[src/rtl/gmii_to_atl32_packer.sv]
// GMII receive byte stream to 32-bit Atlantic word packer with optional
// preamble/SFD stripping and one-word lookahead so eop lands on the true last word.
module gmii_to_atl32_packer #(
  parameter logic BIG_ENDIAN     = 1'b1,
  parameter logic PREAMBLE_STRIP = 1'b1,
  parameter int   MAX_PRMBL      = 15
) (
  input  logic        clk,
  input  logic        reset_n,
  input  logic        rx_en,
  input  logic [7:0]  rxd,
  input  logic        rx_dv,
  input  logic        rx_er,
  output logic [31:0] dout,
  output logic        dval,
  output logic        derror,
  output logic        sop,
  output logic        eop,
  output logic [1:0]  tmod,
  output logic [15:0] drop_cnt
);

  localparam logic [7:0] SFD         = 8'hD5;
  localparam logic [8:0] PRMBL_LIMIT = 9'(MAX_PRMBL + 1);

  typedef enum logic [2:0] {IDLE, PRMBL, DATA, DROP, FLUSH} state_t;

  state_t      state_q, state_d;
  logic        armed_q;
  logic [8:0]  prm_cnt_q, prm_cnt_d;
  logic [31:0] acc_p0;
  logic [1:0]  lane_p0;
  logic [31:0] pend_p1;
  logic        vld_p1;
  logic        first_q;
  logic        err_q;
  logic        start, take, close, drop_inc;

  function automatic logic [31:0] lane_put(input logic [31:0] w, input logic [1:0] lane,
                                           input logic [7:0] b);
    logic [31:0] r;
    int          sh;
    r  = w;
    sh = BIG_ENDIAN ? 8 * (3 - int'(lane)) : 8 * int'(lane);
    r[sh +: 8] = b;
    return r;
  endfunction

  // n = valid bytes in a partial word (1..3); a full word always encodes as 00
  function automatic logic [1:0] tmod_enc(input logic [1:0] n);
    return BIG_ENDIAN ? (2'd0 - n) : n;
  endfunction

  always_comb begin
    state_d   = state_q;
    prm_cnt_d = prm_cnt_q;
    start     = 1'b0;
    take      = 1'b0;
    close     = 1'b0;
    drop_inc  = 1'b0;
    if (rx_en) begin
      case (state_q)
        IDLE, FLUSH: begin
          state_d = IDLE;
          // armed_q demands a fresh rx_dv rising edge after reset
          if (rx_dv && armed_q) begin
            start = 1'b1;
            if (!PREAMBLE_STRIP) begin
              state_d = DATA;
              take    = 1'b1;
            end else if (rxd == SFD) begin
              state_d = DATA;
            end else begin
              state_d   = PRMBL;
              prm_cnt_d = 9'd1;
            end
          end
        end
        PRMBL: begin
          if (!rx_dv) begin
            state_d = IDLE;
          end else if (rxd == SFD) begin
            state_d = DATA;
          end else begin
            prm_cnt_d = prm_cnt_q + 9'd1;
            if (prm_cnt_d == PRMBL_LIMIT) state_d = DROP;
          end
        end
        DATA: begin
          if (!rx_dv) begin
            state_d = FLUSH;
            close   = 1'b1;
          end else begin
            take = 1'b1;
          end
        end
        DROP: begin
          if (!rx_dv) begin
            state_d  = IDLE;
            drop_inc = 1'b1;
          end
        end
        default: state_d = IDLE;
      endcase
    end
  end

  always_ff @(posedge clk or negedge reset_n) begin
    if (!reset_n) begin
      state_q   <= IDLE;
      armed_q   <= 1'b0;
      prm_cnt_q <= '0;
      acc_p0    <= '0;
      lane_p0   <= '0;
      pend_p1   <= '0;
      vld_p1    <= 1'b0;
      first_q   <= 1'b0;
      err_q     <= 1'b0;
      dout      <= '0;
      dval      <= 1'b0;
      derror    <= 1'b0;
      sop       <= 1'b0;
      eop       <= 1'b0;
      tmod      <= '0;
      drop_cnt  <= '0;
    end else begin
      state_q   <= state_d;
      prm_cnt_q <= prm_cnt_d;
      dval      <= 1'b0;
      derror    <= 1'b0;
      sop       <= 1'b0;
      eop       <= 1'b0;
      tmod      <= '0;
      if (rx_en) begin
        if (!rx_dv) armed_q <= 1'b1;

        if (start) begin
          err_q   <= rx_er;
          first_q <= 1'b1;
        end else if (state_d == IDLE || state_d == FLUSH) begin
          err_q <= 1'b0;
        end else if (rx_dv) begin
          err_q <= err_q | rx_er;
        end

        // ---- stage p0 -> p1: byte lanes fill acc_p0, full word parks in pend_p1
        if (take) begin
          if (vld_p1) begin
            dout    <= pend_p1;
            dval    <= 1'b1;
            sop     <= first_q;
            first_q <= 1'b0;
          end
          if (lane_p0 == 2'd3) begin
            pend_p1 <= lane_put(acc_p0, lane_p0, rxd);
            vld_p1  <= 1'b1;
            acc_p0  <= '0;
            lane_p0 <= '0;
          end else begin
            vld_p1  <= 1'b0;
            acc_p0  <= lane_put(acc_p0, lane_p0, rxd);
            lane_p0 <= lane_p0 + 2'd1;
          end
        end

        // ---- stage p1 -> out: end of frame flushes the pending or partial word
        if (close) begin
          if (vld_p1) begin
            dout   <= pend_p1;
            dval   <= 1'b1;
            sop    <= first_q;
            eop    <= 1'b1;
            tmod   <= 2'b00;
            derror <= err_q;
          end else if (lane_p0 != 2'd0) begin
            dout   <= acc_p0;
            dval   <= 1'b1;
            sop    <= first_q;
            eop    <= 1'b1;
            tmod   <= tmod_enc(lane_p0);
            derror <= err_q;
          end
          acc_p0  <= '0;
          lane_p0 <= '0;
          vld_p1  <= 1'b0;
          first_q <= 1'b0;
        end

        if (drop_inc && drop_cnt != 16'hFFFF) drop_cnt <= drop_cnt + 16'd1;
      end
    end
  end

endmodule

[config.mk]
export PLATFORM = asap7
export DESIGN_NAME = gmii_to_atl32_packer
export DESIGN_NICKNAME = d
export VERILOG_FILES = /design/src/rtl/gmii_to_atl32_packer.sv
export SDC_FILE = /design/constraint.sdc
export NUM_CORES = 1
export LEC_CHECK = 0
export BUFFER_PORTS_ARGS = -buffer_cell BUFx2_ASAP7_75t_R
export CAP_MARGIN = 10
export CORE_ASPECT_RATIO = 0.75
export CORE_UTILIZATION = 55
export CORNER = TC
export CTS_CLUSTER_SIZE = 14
export DETAILED_ROUTE_END_ITERATION = 7
export GPL_ROUTABILITY_DRIVEN = 0
export PLACE_DENSITY = 0.82
export RECOVER_POWER = 100
export SETUP_SLACK_MARGIN = 20.0
export SYNTH_ARGS = -nofsm -noshare
export SYNTH_HDL_FRONTEND = slang
export SYNTH_SLANG_ARGS = --single-unit
[constraint.sdc]
# times in ps, capacitances in fF
create_clock -name clk -period 345 [get_ports clk]
set_input_delay 0 -clock clk [delete_from_list [all_inputs] [get_ports clk]]
set_output_delay 0 -clock clk [all_outputs]
set_load 5 [all_outputs]
[asap7_excerpts/config.mk]
# From asap7/config.mk (excerpt)
# The design's config.mk overrides what is set with ?=.
export DONT_USE_CELLS          = *x1p*_ASAP7* *xp*_ASAP7*
export DONT_USE_CELLS          += SDF* ICG*
export MIN_ROUTING_LAYER       ?= M2
export MIN_CLK_ROUTING_LAYER   ?= M4
export MAX_ROUTING_LAYER       ?= M7
[asap7_excerpts/tech.lef]
# From asap7/lef/asap7_tech_1x_201209.lef (excerpt)
LAYER M2
  TYPE ROUTING ;
  DIRECTION HORIZONTAL ;
  WIDTH 0.018 ;
  PITCH 0.045 0.036 ;
END M2
LAYER M3
  TYPE ROUTING ;
  DIRECTION VERTICAL ;
  PITCH 0.036 ;
  WIDTH 0.018 ;
END M3
LAYER M4
  TYPE ROUTING ;
  DIRECTION HORIZONTAL ;
  PITCH 0.048 ;
  WIDTH 0.024 ;
END M4
LAYER M5
  TYPE ROUTING ;
  DIRECTION VERTICAL ;
  PITCH 0.048 ;
  WIDTH 0.024 ;
END M5
LAYER M6
  TYPE ROUTING ;
  DIRECTION HORIZONTAL ;
  PITCH 0.064 ;
  WIDTH 0.032 ;
END M6
LAYER M7
  TYPE ROUTING ;
  DIRECTION VERTICAL ;
  PITCH 0.064 ;
  WIDTH 0.032 ;
  TYPE ROUTING ;
  DIRECTION VERTICAL ;
END M7
# From asap7/lef/asap7sc7p5t_28_R_1x_220121a.lef (excerpt)
SITE asap7sc7p5t
  CLASS CORE ;
  SIZE 0.054 BY 0.270 ;
END asap7sc7p5t
[asap7_excerpts/setRC.tcl]
# From asap7/setRC.tcl (excerpt)
# Resistance in kohm and capacitance in fF, per um of wire. Final timing uses extracted values instead.
set_layer_rc -layer M2 -resistance 4.62311E-02 -capacitance 1.84542E-01
set_layer_rc -layer M3 -resistance 3.63251E-02 -capacitance 1.53955E-01
set_layer_rc -layer M4 -resistance 2.03083E-02 -capacitance 1.89434E-01
set_layer_rc -layer M5 -resistance 1.93005E-02 -capacitance 1.71593E-01
set_layer_rc -layer M6 -resistance 1.18619E-02 -capacitance 1.76146E-01
set_layer_rc -layer M7 -resistance 1.25311E-02 -capacitance 1.47030E-01
set_wire_rc -signal -resistance 3.23151E-02 -capacitance 1.73323E-01
set_wire_rc -clock -resistance 5.13971E-02 -capacitance 1.44549E-01
[asap7_excerpts/cells.lib]
/* Parts of the Liberty data used for synthesis and timing (excerpt, values as in the source). It
   holds, for a selection of cell families, the type with the most instances after synthesis of the
   first run. It also covers part of the worst setup path after layout of the first run. Delay
   tables are given for some arcs of that path, cut to the rows and columns near its slews and
   loads. Of an arc's conditions, only those that set its delay on the path are kept. All files have
   the units and conditions of the first. Other cells, attributes and tables are omitted. */
/* asap7/lib/NLDM/asap7sc7p5t_INVBUF_RVT_TT_nldm_220122.lib.gz */
library (asap7sc7p5t_INVBUF_RVT_TT_nldm_211120) {
  delay_model : table_lookup;
  capacitive_load_unit (1,ff);
  leakage_power_unit : "1pW";
  time_unit : "1ps";
  voltage_unit : "1V";
  input_threshold_pct_fall : 50;
  input_threshold_pct_rise : 50;
  nom_temperature : 25;
  nom_voltage : 0.7;
  output_threshold_pct_fall : 50;
  output_threshold_pct_rise : 50;
  slew_lower_threshold_pct_fall : 10;
  slew_lower_threshold_pct_rise : 10;
  slew_upper_threshold_pct_fall : 90;
  slew_upper_threshold_pct_rise : 90;
  operating_conditions (PVT_0P7V_25C) {
    process : 1;
    temperature : 25;
    voltage : 0.7;
  }
  cell (INVx1_ASAP7_75t_R) {
    area : 0.04374;
    leakage_power () {
      value : 51.1588;
    }
    pin (Y) {
      direction : output;
      function : "!A";
      max_capacitance : 46.08;
    }
    pin (A) {
      direction : input;
      capacitance : 0.619928;
    }
  }
}
/* asap7/lib/NLDM/asap7sc7p5t_OA_RVT_TT_nldm_211120.lib.gz */
library (asap7sc7p5t_OA_RVT_TT_nldm_211120) {
  cell (OA21x2_ASAP7_75t_R) {
    area : 0.10206;
    leakage_power () {
      value : 177.822;
    }
    pin (Y) {
      direction : output;
      function : "(A1 * B) + (A2 * B)";
      max_capacitance : 92.16;
    }
    pin (A1) {
      direction : input;
      capacitance : 0.554684;
    }
    pin (A2) {
      direction : input;
      capacitance : 0.584891;
    }
    pin (B) {
      direction : input;
      capacitance : 0.572654;
    }
  }
}
/* asap7/lib/NLDM/asap7sc7p5t_SEQ_RVT_TT_nldm_220123.lib */
library (asap7sc7p5t_SEQ_RVT_TT_nldm_220123) {
  lu_table_template (delay_template_7x7) {
    variable_1 : input_net_transition;
    variable_2 : total_output_net_capacitance;
  }
  cell (DFFASRHQNx1_ASAP7_75t_R) {
    area : 0.37908;
    leakage_power () {
      value : 288.555;
    }
    pin (QN) {
      direction : output;
      function : "IQN";
      max_capacitance : 46.08;
      timing () {
        related_pin : "CLK";
        timing_sense : non_unate;
        timing_type : rising_edge;
        cell_fall (delay_template_7x7) {
          index_1 ("10, 20");
          index_2 ("2.88, 5.76, 11.52");
          values ( \
            "68.9454, 82.3745, 103.994", \
            "72.3062, 85.7377, 107.359" \
          );
        }
      }
    }
    pin (CLK) {
      direction : input;
      capacitance : 0.462899;
    }
    pin (D) {
      direction : input;
      capacitance : 0.561679;
    }
    pin (RESETN) {
      direction : input;
      capacitance : 0.73979;
    }
    pin (SETN) {
      direction : input;
      capacitance : 1.07945;
    }
    ff (IQN,IQNN) {
      clear : "!SETN";
      clocked_on : "CLK";
      next_state : "!D";
      preset : "!RESETN";
    }
  }
}
/* asap7/lib/NLDM/asap7sc7p5t_SIMPLE_RVT_TT_nldm_211120.lib.gz */
library (asap7sc7p5t_SIMPLE_RVT_TT_nldm_211120) {
  lu_table_template (delay_template_7x7_x1) {
    variable_1 : input_net_transition;
    variable_2 : total_output_net_capacitance;
  }
  cell (AND4x1_ASAP7_75t_R) {
    area : 0.10206;
    pin (Y) {
      direction : output;
      function : "(A * B * C * D)";
      max_capacitance : 46.08;
      timing () {
        related_pin : "C";
        timing_sense : positive_unate;
        timing_type : combinational;
        cell_fall (delay_template_7x7_x1) {
          index_1 ("40, 80");
          index_2 ("0.72, 1.44");
          values ( \
            "26.3969, 29.1958", \
            "33.9494, 36.8905" \
          );
        }
      }
    }
    pin (A) {
      direction : input;
      capacitance : 0.59462;
    }
    pin (B) {
      direction : input;
      capacitance : 0.552521;
    }
    pin (C) {
      direction : input;
      capacitance : 0.549304;
    }
    pin (D) {
      direction : input;
      capacitance : 0.567779;
    }
  }
  cell (OR3x1_ASAP7_75t_R) {
    area : 0.08748;
    pin (Y) {
      direction : output;
      function : "(A) + (B) + (C)";
      max_capacitance : 46.08;
      timing () {
        related_pin : "B";
        timing_sense : positive_unate;
        timing_type : combinational;
        cell_fall (delay_template_7x7_x1) {
          index_1 ("20, 40, 80");
          index_2 ("5.76, 11.52");
          values ( \
            "50.7821, 69.9154", \
            "55.3883, 74.5117", \
            "62.8343, 82.1971" \
          );
        }
      }
    }
    pin (A) {
      direction : input;
      capacitance : 0.591509;
    }
    pin (B) {
      direction : input;
      capacitance : 0.553062;
    }
    pin (C) {
      direction : input;
      capacitance : 0.553348;
    }
  }
  cell (XNOR2x2_ASAP7_75t_R) {
    area : 0.16038;
    pin (Y) {
      direction : output;
      function : "(A * B) + (!A * !B)";
      max_capacitance : 92.16;
      timing () {
        related_pin : "B";
        timing_sense : negative_unate;
        timing_type : combinational;
        when : "!A";
        cell_rise (delay_template_7x7_x1) {
          index_1 ("10, 20");
          index_2 ("1.44, 2.88, 5.76");
          values ( \
            "29.7374, 33.0178, 39.0257", \
            "32.7222, 36.0274, 42.0367" \
          );
        }
      }
    }
    pin (A) {
      direction : input;
      capacitance : 0.972655;
    }
    pin (B) {
      direction : input;
      capacitance : 0.940348;
    }
  }
}
# ---- Yosys cells after proc, flatten, opt, wreduce, memory -nomap -nowiden
# Cells that the tools add are included.
dict set report word_totals {
  reg_bits 136
  inputBits 13
  output_inout_bits 54
  word_cells 126
}
dict set report classes {
  add_sub_neg 6
  eq_ne 13
  shift 2
  n_mux 71
  bitwise_logic 2
  n_reduce_logical 16
}
# cell n
set op_table {}
lappend op_table {{32-bit 2-to-1 mux} 8}
lappend op_table {{1-bit 2-to-1 mux} 41}
lappend op_table {{9-bit 2-to-1 mux} 4}
lappend op_table {{6-bit negator with 33-bit output} 1}
lappend op_table {{8-bit by 33-bit variable shift with 32-bit output, first input constant} 1}
lappend op_table {{8-bit by 33-bit variable part select with 32-bit output} 1}
lappend op_table {{32-bit bitwise mux} 1}
lappend op_table {{2-bit 2-to-1 mux} 9}
lappend op_table {{3-bit 2-to-1 mux} 6}
lappend op_table {{9-bit case mux with 2 select lines} 1}
lappend op_table {{16-bit by 1-bit adder with 16-bit output, second input constant} 1}
lappend op_table {{16-bit != test, second input constant} 1}
lappend op_table {{3-bit case mux with 4 select lines} 1}
lappend op_table {{9-bit by 1-bit adder with 9-bit output, second input constant} 1}
lappend op_table {{9-bit by 5-bit == test with 1-bit output, second input constant} 1}
lappend op_table {{8-bit == test, second input constant} 1}
lappend op_table {{2-bit != test, second input constant} 4}
lappend op_table {{2-bit AND reduction} 4}
lappend op_table {{3-bit by 2-bit == test with 1-bit output, second input constant} 2}
lappend op_table {{3-bit == test, second input constant} 2}
lappend op_table {{3-bit zero test} 2}
lappend op_table {{6-bit AND reduction} 1}
lappend op_table {{2-bit nonzero test} 3}
lappend op_table {{3-bit by 1-bit == test with 1-bit output, second input constant} 1}
lappend op_table {{11 further kinds} 12}

# ---- Longest topological paths before layout
# Gate-level depths: netlist of the first run.
dict set report logic_depth {
  ltp_word 11
  depth_mapped 8
  depth_no_buf 5
}

# ---- Worst setup path after synthesis of the first run
# OpenSTA, ideal clock, no wires.
dict set report synth_timing {
  path_kind {register to register}
  startpoint {reg drop_cnt[0]}
  endpoint {reg drop_cnt[14]}
  setup_ps 7.7
  arrival_time_ps 281.7
  required_ps 337.3
  slack_ps 55.7
  stages_incl_launch_ff 6
  path_buffers 0
  path_cell_list {DFFASRHQNx1 > OR5x1 > OR4x1 > OR5x1 > OR3x1 > AND2x4}
}
dict set report synth_via {
  elab_chain_cells 3
}
# item line_no
set synth_rtl {}
lappend synth_rtl {{start, declared} 20} ;# output logic [15:0] drop_cnt
lappend synth_rtl {{start signal, assigned} 189} ;# if (drop_inc && drop_cnt != 16'hFFFF) drop_cnt <= drop_cnt + 16'd1;
lappend synth_rtl {{parallel branches: the longest is 3 deep, another holds 16-bit by 1-bit adder with 16-bit output} -}
# Parallel ways; which one is timed is not known.
# A chain may end at the register's enable or synchronous reset.

# ---- Worst setup path in the final report of the first run
dict set report layout_timing {
  startpoint {reg drop_cnt[2]}
  endpoint {reg drop_cnt[9]}
}
# Same word-level chain as after synthesis.

# ---- Cells and area after synthesis of the first run, for the excerpt's cell types
# cell_type n total_area_um2
set synth_cells_by_type {}
lappend synth_cells_by_type {DFFASRHQNx1 136 51.555}
lappend synth_cells_by_type {INVx1 111 4.855}
lappend synth_cells_by_type {OA21x2 57 5.817}
lappend synth_cells_by_type {OR3x1 32 2.799}
lappend synth_cells_by_type {XNOR2x2 7 1.123}
lappend synth_cells_by_type {AND4x1 7 0.714}
lappend synth_cells_by_type {{types not in the excerpt (31)} 266 27.760}
lappend synth_cells_by_type {{all cells} 616 94.624}

# ---- Cell delays on the worst setup path of the routed design of the first run
# Loads are pin plus wire capacitance. Wire resistance can move a delay away from a plain table lookup.
dict set report layout_launch {
  path_kind {register to register}
  launch_clock_arrival_ps 83.6
}
# cell_type pins edges input_wire_delay_ps in_slew_ps fanout load_fF cell_delay_ps
set layout_path_arcs {}
lappend layout_path_arcs {DFFASRHQNx1 CLK->QN rise->fall 0.0 14.3 3 3.13 71.4}
lappend layout_path_arcs {OR5x1 C->Y fall->fall 0.1 40.4 2 1.64 55.6}
lappend layout_path_arcs {OR4x1 C->Y fall->fall 0.2 23.4 4 2.60 49.0}
lappend layout_path_arcs {OR3x1 B->Y fall->fall 0.1 27.8 10 7.86 59.0}
lappend layout_path_arcs {AND4x1 C->Y fall->fall 0.8 62.5 1 1.20 32.5}
lappend layout_path_arcs {XNOR2x2 B->Y fall->rise 0.2 12.9 1 0.63 28.7}
dict set report layout_path_end {
  arrival_time_ps 381.2
  required_ps 408.2
  slack_ps 27.1
}

==> flow_summary.json, run 1 <==
{
  "outcome": "complete, but fails checks",
  "worstPathCellList": "OR5x1, OR4x1, OR3x1, AND4x1, XNOR2x2",
  "drt_iter0_drc": 243,
  "drv_slew": 98,
  "fill_cells": 787,
  "grt_max_degree": 98,
  "drc": 0,
  "clock_sinks": 136,
  "synth_area_um2": 94.62,
  "syn_avg_cell_area_um2": 0.1536,
  "min_path_type": "in -> reg",
  "root_buffer": "BUFx4",
  "slowest_delay_ps": 71,
  "cp_data_required_time_ps": 408,
  "drt_wl_total_um": 1856,
  "cts_buffers": 17,
  "cts_tree": "built",
  "numPortBuffers": 66,
  "syn_to_final_growth_pct": 21.73,
  "dieArea_um2": 229.0,
  "via_count": 6673,
  "finalClockSkew_ps": 5.599,
  "crit_arrival_ps": 381,
  "grt_pass1_wl_um": 3014,
  "viasPerCell": 6.951,
  "nets": 879,
  "antenna_cells": 0,
  "drt_pass1_iterations": 4,
  "final_layout_size_suffix_gt1_frac": 0.3018,
  "period_needed_ps": 317.9,
  "grt_pass1_vias": 6184,
  "placed_cells": 878,
  "detail_route.wl_per_cell_um": 1.933,
  "fp.dieH_um": 13.36,
  "yosysWarnings": 1,
  "finalSetupViolations": 0,
  "clock_latency_ps": 84,
  "die_x_um": 17.15,
  "setup_tns_ps": 0,
  "io_pins": 67,
  "grt_overflow": 0,
  "coreArea_um2": 166.8,
  "ys_ff_latch": 136,
  "num_rows": 41,
  "finalHoldViolations": 0,
  "max_freq_mhz": 3145,
  "rsz0062_at_grt": "no",
  "critPathLaunchType": "flop",
  "power_density_mw_per_mm2": 15070,
  "violations": "slew limit",
  "end_kind": "flop",
  "htreeDepth": 4,
  "peakVddDrop_v": 0.005803,
  "crit_slowest_cell": "DFFASRHQNx1",
  "final_area_um2": 115.2,
  "post-route-period-util": 0.9216,
  "ctsLongestPathBuffers": 2,
  "p_leak_nw": 81.33,
  "p_total_mw": 1.736,
  "ctsResizeCount": 0,
  "cap_violations": 0,
  "path_clk_slew_ps": 14,
  "path_class": "reg -> reg",
  "crit_fanout": 10,
  "initial_core_util": 0.5674,
  "dp_hpwl_um": 1212,
  "ant_nets": 0,
  "slew_headroom": -0.2996,
  "holdWs_ps": 4.093,
  "synth.distinct_cells": 37,
  "fin_cells": 960,
  "dpl-instance-area_um2": 106.2,
  "track_usage": 0.1003,
  "yosysSeqAreaShare": 0.5448,
  "synth_cells": 616,
  "worstMarginPinSlew_ps": 415.9
}
## Yosys cell counts, drive strengths merged
library cell	instances	area, um^2
AO211	1	0.2333
TIEHI	1	0.04374
AO31	1	0.2333
AO22	9	1.181
OA31	1	0.2187
OR4	12	1.225
AND5	3	0.3499
AO21	26	2.274
AND4	7	0.7144
OR2	6	0.5540
OR5	4	0.4666
AO221	2	0.2916
BUF	33	2.887
XOR2	1	0.1604
DFFASRHQN	136	51.55
AO32	17	1.983
AND2	21	1.895
OAI21	4	0.4666
OAI22	27	3.937
AND3	14	1.225
AOI21	9	1.050
NAND2	38	3.324
OA21	57	5.817
OA22	7	1.021
OR3	32	2.799
AO33	1	0.1458
NOR2	23	2.012
INV	113	4.972
XNOR2	9	1.473
OA211	1	0.1166
## path summary, 6_finish.rpt
path,end,from,slack [ps],cells past startpoint
max,drop_cnt[9],drop_cnt[2],27,5
min,acc_p0[25],rxd[1],4,5
max reg2reg,drop_cnt[9],drop_cnt[2],27,5
min reg2reg,dout[8],dout[8],56,1
max in group asynchronous,prm_cnt_q[3],reset_n,177,5
min in group asynchronous,dval,reset_n,14,5
## metal layers
layer  up-vias  track usage  wire length (um)
M1        2428            -                 -
M2        3681       0.2348               617
M3         496       0.2054               955
M4          66      0.02385               232
M5           2      0.02915                49
M6           0            0                 1
M7           -            0                 0
## cell usage in the layout (no fill, tap or decap), types with 9 or more instances in the layout
cell type,count
BUFx10,18
OAI22x1,27
AO32x1,17
TIEHIx1,136
DFFASRHQNx1,136
OA21x2,57
AO21x1,26
OR4x1,12
OR3x1,32
AND3x1,14
AND2x2,20
BUFx2,119
AO22x1,9
AOI21x1,9
INVx1,112
NOR2x1,23
NAND2x1,38
## registers in the layout, indices dropped and copies added (netlist names)
signal     count
acc_p0        32
dout          32
pend_p1       32
drop_cnt      16
prm_cnt_q      9
state_q        3
lane_p0        2
tmod           2
armed_q        1
derror         1
dval           1
eop            1
err_q          1
first_q        1
sop            1
vld_p1         1
## worst max-delay path, delay by kind of cell, from the launching register on
| kind | cells | cell delay (ps) |
|---|---|---|
| xor+xnor | 1 | 29 |
| flops | 1 | 71 |
| simple gates | 4 | 196 |
## where the power goes
part           switching (mW)  total, mW  leakage (nW)  internal [mW]
clock                   0.181      0.482          7.77          0.301
sequential              0.101      0.673          23.2          0.572
combinational           0.340      0.581          50.4          0.240
total                   0.622       1.74          81.3           1.11
## through the flow
step / worst slack, ps / utilization
floorplan: 55.67 / -
global placement: 39.56 / 0.6369
detailed placement: 33.75 / 0.6369
CTS: 30.11 / 0.6894
global route: 19.87 / 0.6906
finish: 27.05 / 0.6906
## repair_timing
action	in CTS	in global routing
setup buffers	0	4
endpoints found under the setup margin	0	7
hold buffers	46	1
hold endpoints to repair	86	1
## kinds of logic (layout without fill, tap and decap cells)
family / Yosys count / count (layout) / share of synthesized area
buffers and inverters: 146 / 273 / 0.08305
and+or+nand+nor: 160 / 160 / 0.1539
xor gates and xnor gates: 10 / 10 / 0.01726
other: 1 / 136 / 0.0004622
AOI/OAI and AO/OA: 163 / 163 / 0.2005
DFF: 136 / 136 / 0.5448
## layout make-up
| class | instances | area [um^2] | share of cell area |
|---|---|---|---|
| clock buffer | 27 | 5.074 | 0.04405 |
| sequential | 136 | 51.55 | 0.4476 |
| clock inverter | 4 | 0.3353 | 0.002911 |
| tap | 82 | 2.391 | 0.02076 |
| tie | 136 | 5.949 | 0.05165 |
| inverter | 113 | 4.957 | 0.04304 |
| multi-input combinational | 333 | 35.17 | 0.3053 |
| timing repair buffer | 129 | 9.754 | 0.08468 |
No activity file was read; power rests on OpenSTA's default activity.
==> run 2, diff against run 1 <==
--- a/config.mk
+++ b/config.mk
@@ -13,6 +13,7 @@
 export CTS_CLUSTER_SIZE = 14
 export DETAILED_ROUTE_END_ITERATION = 7
 export GPL_ROUTABILITY_DRIVEN = 0
+export GPL_TIMING_DRIVEN = 0
 export PLACE_DENSITY = 0.82
 export RECOVER_POWER = 100
 export SETUP_SLACK_MARGIN = 20.0
==> run 2 against run 1 <==
Effect of this change: the flow now finishes without violations; maximum frequency decreased by 1.5%; combinational power increased by 3%; hold slack got worse by 0.43 ps; sequential power decreased by 1%.
==> flow_summary.json, run 2 (same netlist as run 1, synthesis figures left out) <==
{
  "drt_pass1_iterations": 4,
  "fill_cells": 810,
  "initial_core_util": 0.5674,
  "detail_route.wl_per_cell_um": 1.981,
  "grtUsagem2": 0.2444,
  "setup_tns_ps": 0,
  "drc": 0,
  "cp_top_family": "simple AND/OR/NAND/NOR gates",
  "slowest_delay_ps": 78,
  "drv_slew": 0,
  "clock_sinks": 136,
  "peakVddDrop_v": 0.006458,
  "dieArea_um2": 229.0,
  "rsz0062_at_grt": "no",
  "finish.utilization": 0.6990,
  "cp-endpoint": "pend_p1[31]",
  "power_density_mw_per_mm2": 14950,
  "crit_slowest_cell": "DFFASRHQNx1",
  "drt_wl_total_um": 1939,
  "layout_commonest_cell": "BUFx2",
  "p_leak_nw": 83.93,
  "grt.busiest_layer": "M2",
  "max_freq_mhz": 3097,
  "reg2reg_slack_ps": 22,
  "grt_pass1_wl_um": 3136,
  "path_class": "reg -> reg",
  "die_x_um": 17.15,
  "clock_latency_ps": 84,
  "grt_use_m3": 0.2170,
  "cp_num_cells": 7,
  "nets": 898,
  "fp.dieH_um": 13.36,
  "syn_to_final_growth_pct": 23.21,
  "post-route-period-util": 0.9360,
  "ant_nets": 0,
  "end_kind": "flop",
  "period_needed_ps": 322.9,
  "final_layout_size_suffix_gt1_frac": 0.3177,
  "worstMarginPinSlew_ps": 260.5,
  "r2r_start": "state_q[0]",
  "io_pins": 67,
  "cts_setup_buffers": 0,
  "numPortBuffers": 65,
  "seq_area_um2": 51.55,
  "track_usage": 0.1052,
  "cp_data_required_time_ps": 408,
  "root_buffer": "BUFx4",
  "final_cell_mix": "BUFx2, DFFASRHQNx1, TIEHIx1",
  "slew_headroom": 0.1861,
  "worstPathCellList": "INVx1, OR4x1, OR4x1, BUFx2, BUFx2, NAND2x1, OA21x2",
  "path_clk_slew_ps": 15,
  "crit_fanout": 10,
  "cts_tree": "built",
  "coreArea_um2": 166.8,
  "grt_use_m4": 0.03349,
  "top_regs": "acc_p0: 32 flops, dout: 32 flops, pend_p1: 32 flops",
  "grt_pass1_vias": 6351,
  "cts_buffers": 17,
  "multi_input_area_um2": 35.18,
  "crit_buf_inv": 3,
  "htreeDepth": 4,
  "grt_overflow": 0,
  "via_count": 6840,
  "ctsLongestPathBuffers": 2,
  "finalHoldViolations": 0,
  "outcome": "finished, final reports clean",
  "critPathLaunchType": "flop",
  "antenna_cells": 0,
  "cap_violations": 0,
  "drt_iter0_drc": 158,
  "min_path_type": "in -> reg",
  "timing.rr.end": "pend_p1[31]",
  "r2r_cells": 7,
  "dp_hpwl_um": 1347,
  "crit_arrival_ps": 386,
  "finalClockSkew_ps": 4.824,
  "grt_max_degree": 55,
  "finalSetupViolations": 0,
  "viasPerCell": 6.987,
  "num_rows": 41,
  "cp-startpoint": "state_q[0]"
}
[run 2: changes by cell type in the layout (fill, tap and decap cells not counted), sizes merged]
cell,delta
INV,-1
BUF,+20
[run 2: layer usage]
metal,part of all wire,up-vias,routed length [um]
M1,-,2467,-
M2,0.34,3789,659
M3,0.51,514,993
M4,0.13,70,246
M5,0.020,0,39
M6,0,0,0
M7,0,-,0
[run 2: worst min path at each step]
stage | startpoint | end | cells after the start
finish | rxd[0] | acc_p0[8] | 5
global route | rxd[0] | acc_p0[8] | 5
CTS | rxd[2] | acc_p0[10] | 5
detailed placement | reset_n | drop_cnt[14] | 1
global placement | rx_en | armed_q | 2
floorplan | reset_n | acc_p0[0] | 0
[run 2: worst register-to-register path, stage delays in order (launching register included)]
cell and delay (ps):
DFFASRHQNx1 78, INVx1 24, OR4x1 45, OR4x1 39
BUFx2 34, BUFx2 43, NAND2x1 18, OA21x2 23
[run 2: repair_timing]
| action | 4_1_cts | 5_1_grt |
|---|---|---|
| hold buffers | 48 | 0 |
| endpoints found under the hold margin | 182 | 0 |
| endpoints found under the setup margin | 0 | 5 |
| resized for setup | 0 | 1 |
[run 2: layout make-up]
| class | instances | share of cell area |
|---|---|---|
| clock buffers | 28 | 0.04402 |
| flip-flops and latches | 136 | 0.4422 |
| clock inverters | 3 | 0.002376 |
| inverters | 113 | 0.04252 |
| tie cells | 136 | 0.05103 |
| multi-input cells | 333 | 0.3018 |
| plain buffers | 33 | 0.02339 |
| well taps | 82 | 0.02051 |
| repair buffers | 115 | 0.07216 |
[run 2: report_power, final]
| part | switching (mW) | total (mW) | internal, mW |
|---|---|---|---|
| Sequential | 0.0923 | 0.664 | 0.571 |
| Combinational | 0.350 | 0.596 | 0.246 |
| Clock | 0.179 | 0.483 | 0.304 |
| Total | 0.622 | 1.74 | 1.12 |
[run 2: per-stage QoR]
stage	std cells	instance area (um^2)	power [mW]	setup WS, ps	hold slack, ps
after detailed placement	900	108.6	1.252	37.23	20.03
after floorplan	751	100.5	1.106	55.67	-21.16
after global placement	898	107.7	1.238	41.10	35.17
after CTS	979	117.5	1.749	24.14	2.525
final	979	116.6	1.743	22.08	3.667
after global routing	979	116.6	1.796	11.61	0.9539
==> run 3, diff against run 2 <==
--- a/config.mk
+++ b/config.mk
@@ -15,7 +15,6 @@
 export GPL_ROUTABILITY_DRIVEN = 0
 export GPL_TIMING_DRIVEN = 0
 export PLACE_DENSITY = 0.82
-export RECOVER_POWER = 100
 export SETUP_SLACK_MARGIN = 20.0
 export SYNTH_ARGS = -nofsm -noshare
 export SYNTH_HDL_FRONTEND = slang
==> run 3 against run 2 <==
Effect of this change: hold slack worse by 0.81 ps; wire length down 0.10%; die area unchanged; critical path depth up 1; critical endpoint is now acc_p0[26]; critical path type unchanged; global-route usage unchanged; utilization up 0.54 points.
==> flow_summary.json, run 3 (same netlist as run 1, synthesis figures left out) <==
{
  "outcome": "finished, final reports clean",
  "grt_pass1_wl_um": 3136,
  "crit_arrival_ps": 379,
  "dieArea_um2": 229.0,
  "cts_tree": "built",
  "numPortBuffers": 65,
  "hold_depth": 5,
  "coreArea_um2": 166.8,
  "viasPerCell": 6.992,
  "path_class": "reg -> reg",
  "antenna_cells": 0,
  "r2r_cells": 8,
  "finalClockSkew_ps": 4.744,
  "grtUsagem2": 0.2444,
  "period_needed_ps": 314.7,
  "grt_use_m4": 0.03349,
  "final_area_um2": 117.5,
  "drt_iter0_drc": 130,
  "drt_wl_total_um": 1937,
  "min_path_type": "in -> reg",
  "slew_headroom": 0.5593,
  "crit_slowest_cell": "DFFASRHQNx1",
  "finalSetupViolations": 0,
  "dp_hpwl_um": 1347,
  "track_usage": 0.1052,
  "drc": 0,
  "final_layout_size_suffix_gt1_frac": 0.3188,
  "initial_core_util": 0.5674,
  "fp.dieH_um": 13.36,
  "drt_pass1_iterations": 3,
  "worstPathCellList": "BUFx3, INVx1, AND5x1, OA21x2, BUFx2, AO21x2, AO32x1, BUFx2",
  "root_buffer": "BUFx4",
  "htreeDepth": 4,
  "post-route-period-util": 0.9123,
  "grt_pass1_vias": 6351,
  "cp_data_required_time_ps": 409,
  "critPathLaunchType": "flop",
  "max_freq_mhz": 3177,
  "final_cell_mix": "DFFASRHQNx1, TIEHIx1, BUFx2",
  "ant_nets": 0,
  "setup_tns_ps": 0,
  "drv_slew": 0,
  "path_clk_slew_ps": 15,
  "crit_fanout": 10,
  "grt_max_degree": 55,
  "io_pins": 67,
  "grt_overflow": 0,
  "dpl-instance-area_um2": 108.6,
  "peakVddDrop_v": 0.006466,
  "worstMarginPinSlew_ps": 141.0,
  "via_count": 6845,
  "end_kind": "flop",
  "ctsLongestPathBuffers": 2,
  "cts_buffers": 17,
  "finalHoldViolations": 0,
  "clock_latency_ps": 84,
  "clock_sinks": 136,
  "grt.busiest_layer": "M2",
  "detail_route.wl_per_cell_um": 1.979,
  "grt_use_m3": 0.2170,
  "nets": 898,
  "num_rows": 41,
  "slowest_delay_ps": 55,
  "die_x_um": 17.15,
  "top_regs": "acc_p0: 32 flops, dout: 32 flops, pend_p1: 32 flops",
  "rsz0062_at_grt": "no",
  "power_density_mw_per_mm2": 14880,
  "p_leak_nw": 85.92,
  "fill_cells": 805,
  "cap_violations": 0,
  "critPathMostFrequentCell": "BUFx2",
  "syn_to_final_growth_pct": 24.16
}
[run 3: cell count changes in the layout (fill, tap and decap cells not counted)]
cell	previous run	this run
BUFx3	1	7
INVx2	1	2
BUFx6f	3	4
BUFx24	0	2
BUFx2	144	135
INVx1	112	111
[run 3: timing repair]
item	in CTS	in global routing
endpoints found under the setup margin	0	5
gates resized for setup	0	1
setup buffers	0	0
hold buffers	48	0
endpoints found under the hold margin	182	0
[run 3: final timing paths]
kind	slack [ps]	to	startpoint
min reg2reg	56	dout[24]	dout[24]
max	30	acc_p0[26]	state_q[1]
max reg2reg	30	acc_p0[26]	state_q[1]
min in group asynchronous	5	drop_cnt[14]	reset_n
min	3	acc_p0[8]	rxd[0]
max in group asynchronous	285	prm_cnt_q[2]	reset_n
[run 3: area by class of cell]
type | count | area (um^2) | share of cell area
tap | 82 | 2.391 | 0.02035
sequential | 136 | 51.55 | 0.4388
buffer | 33 | 2.887 | 0.02457
timing repair buffer | 115 | 9.142 | 0.07781
multi-input combinational | 333 | 35.18 | 0.2995
tie | 136 | 5.949 | 0.05063
clock inverter | 3 | 0.2770 | 0.002358
clock buffer | 28 | 5.132 | 0.04368
inverter | 113 | 4.972 | 0.04232
[run 3: metal layers]
| metal | share of wire | up-vias | wire length (um) |
|---|---|---|---|
| M7 | 0 | - | 0 |
| M4 | 0.13 | 66 | 243 |
| M6 | 0.0015 | 0 | 3 |
| M5 | 0.021 | 2 | 40 |
| M2 | 0.34 | 3788 | 661 |
| M1 | - | 2466 | - |
| M3 | 0.51 | 523 | 989 |
[run 3: worst max-delay path: cells and delay by family (launching register included)]
| kind | cells | cell delay (ps) |
|---|---|---|
| AOI/OAI and AO/OA | 3 | 93 |
| and+or+nand+nor | 1 | 47 |
| buffers and inverters | 4 | 99 |
| DFF | 1 | 55 |
[run 3: report_power, final]
group	switching, mW	total [mW]	internal, mW
clock network	0.181	0.484	0.304
registers	0.0923	0.663	0.571
logic	0.350	0.600	0.249
[run 3: through the flow]
step	hold slack (ps)	std cells	power (mW)	utilization	setup WS [ps]
final	2.854	979	1.748	0.7044	30.25
after detailed placement	20.03	900	1.252	0.6509	37.23
after global routing	0.9539	979	1.800	0.7044	22.40
after CTS	2.525	979	1.749	0.7043	24.14
after global placement	35.17	898	1.238	0.6455	41.10
after floorplan	-21.16	751	1.106	-	55.67
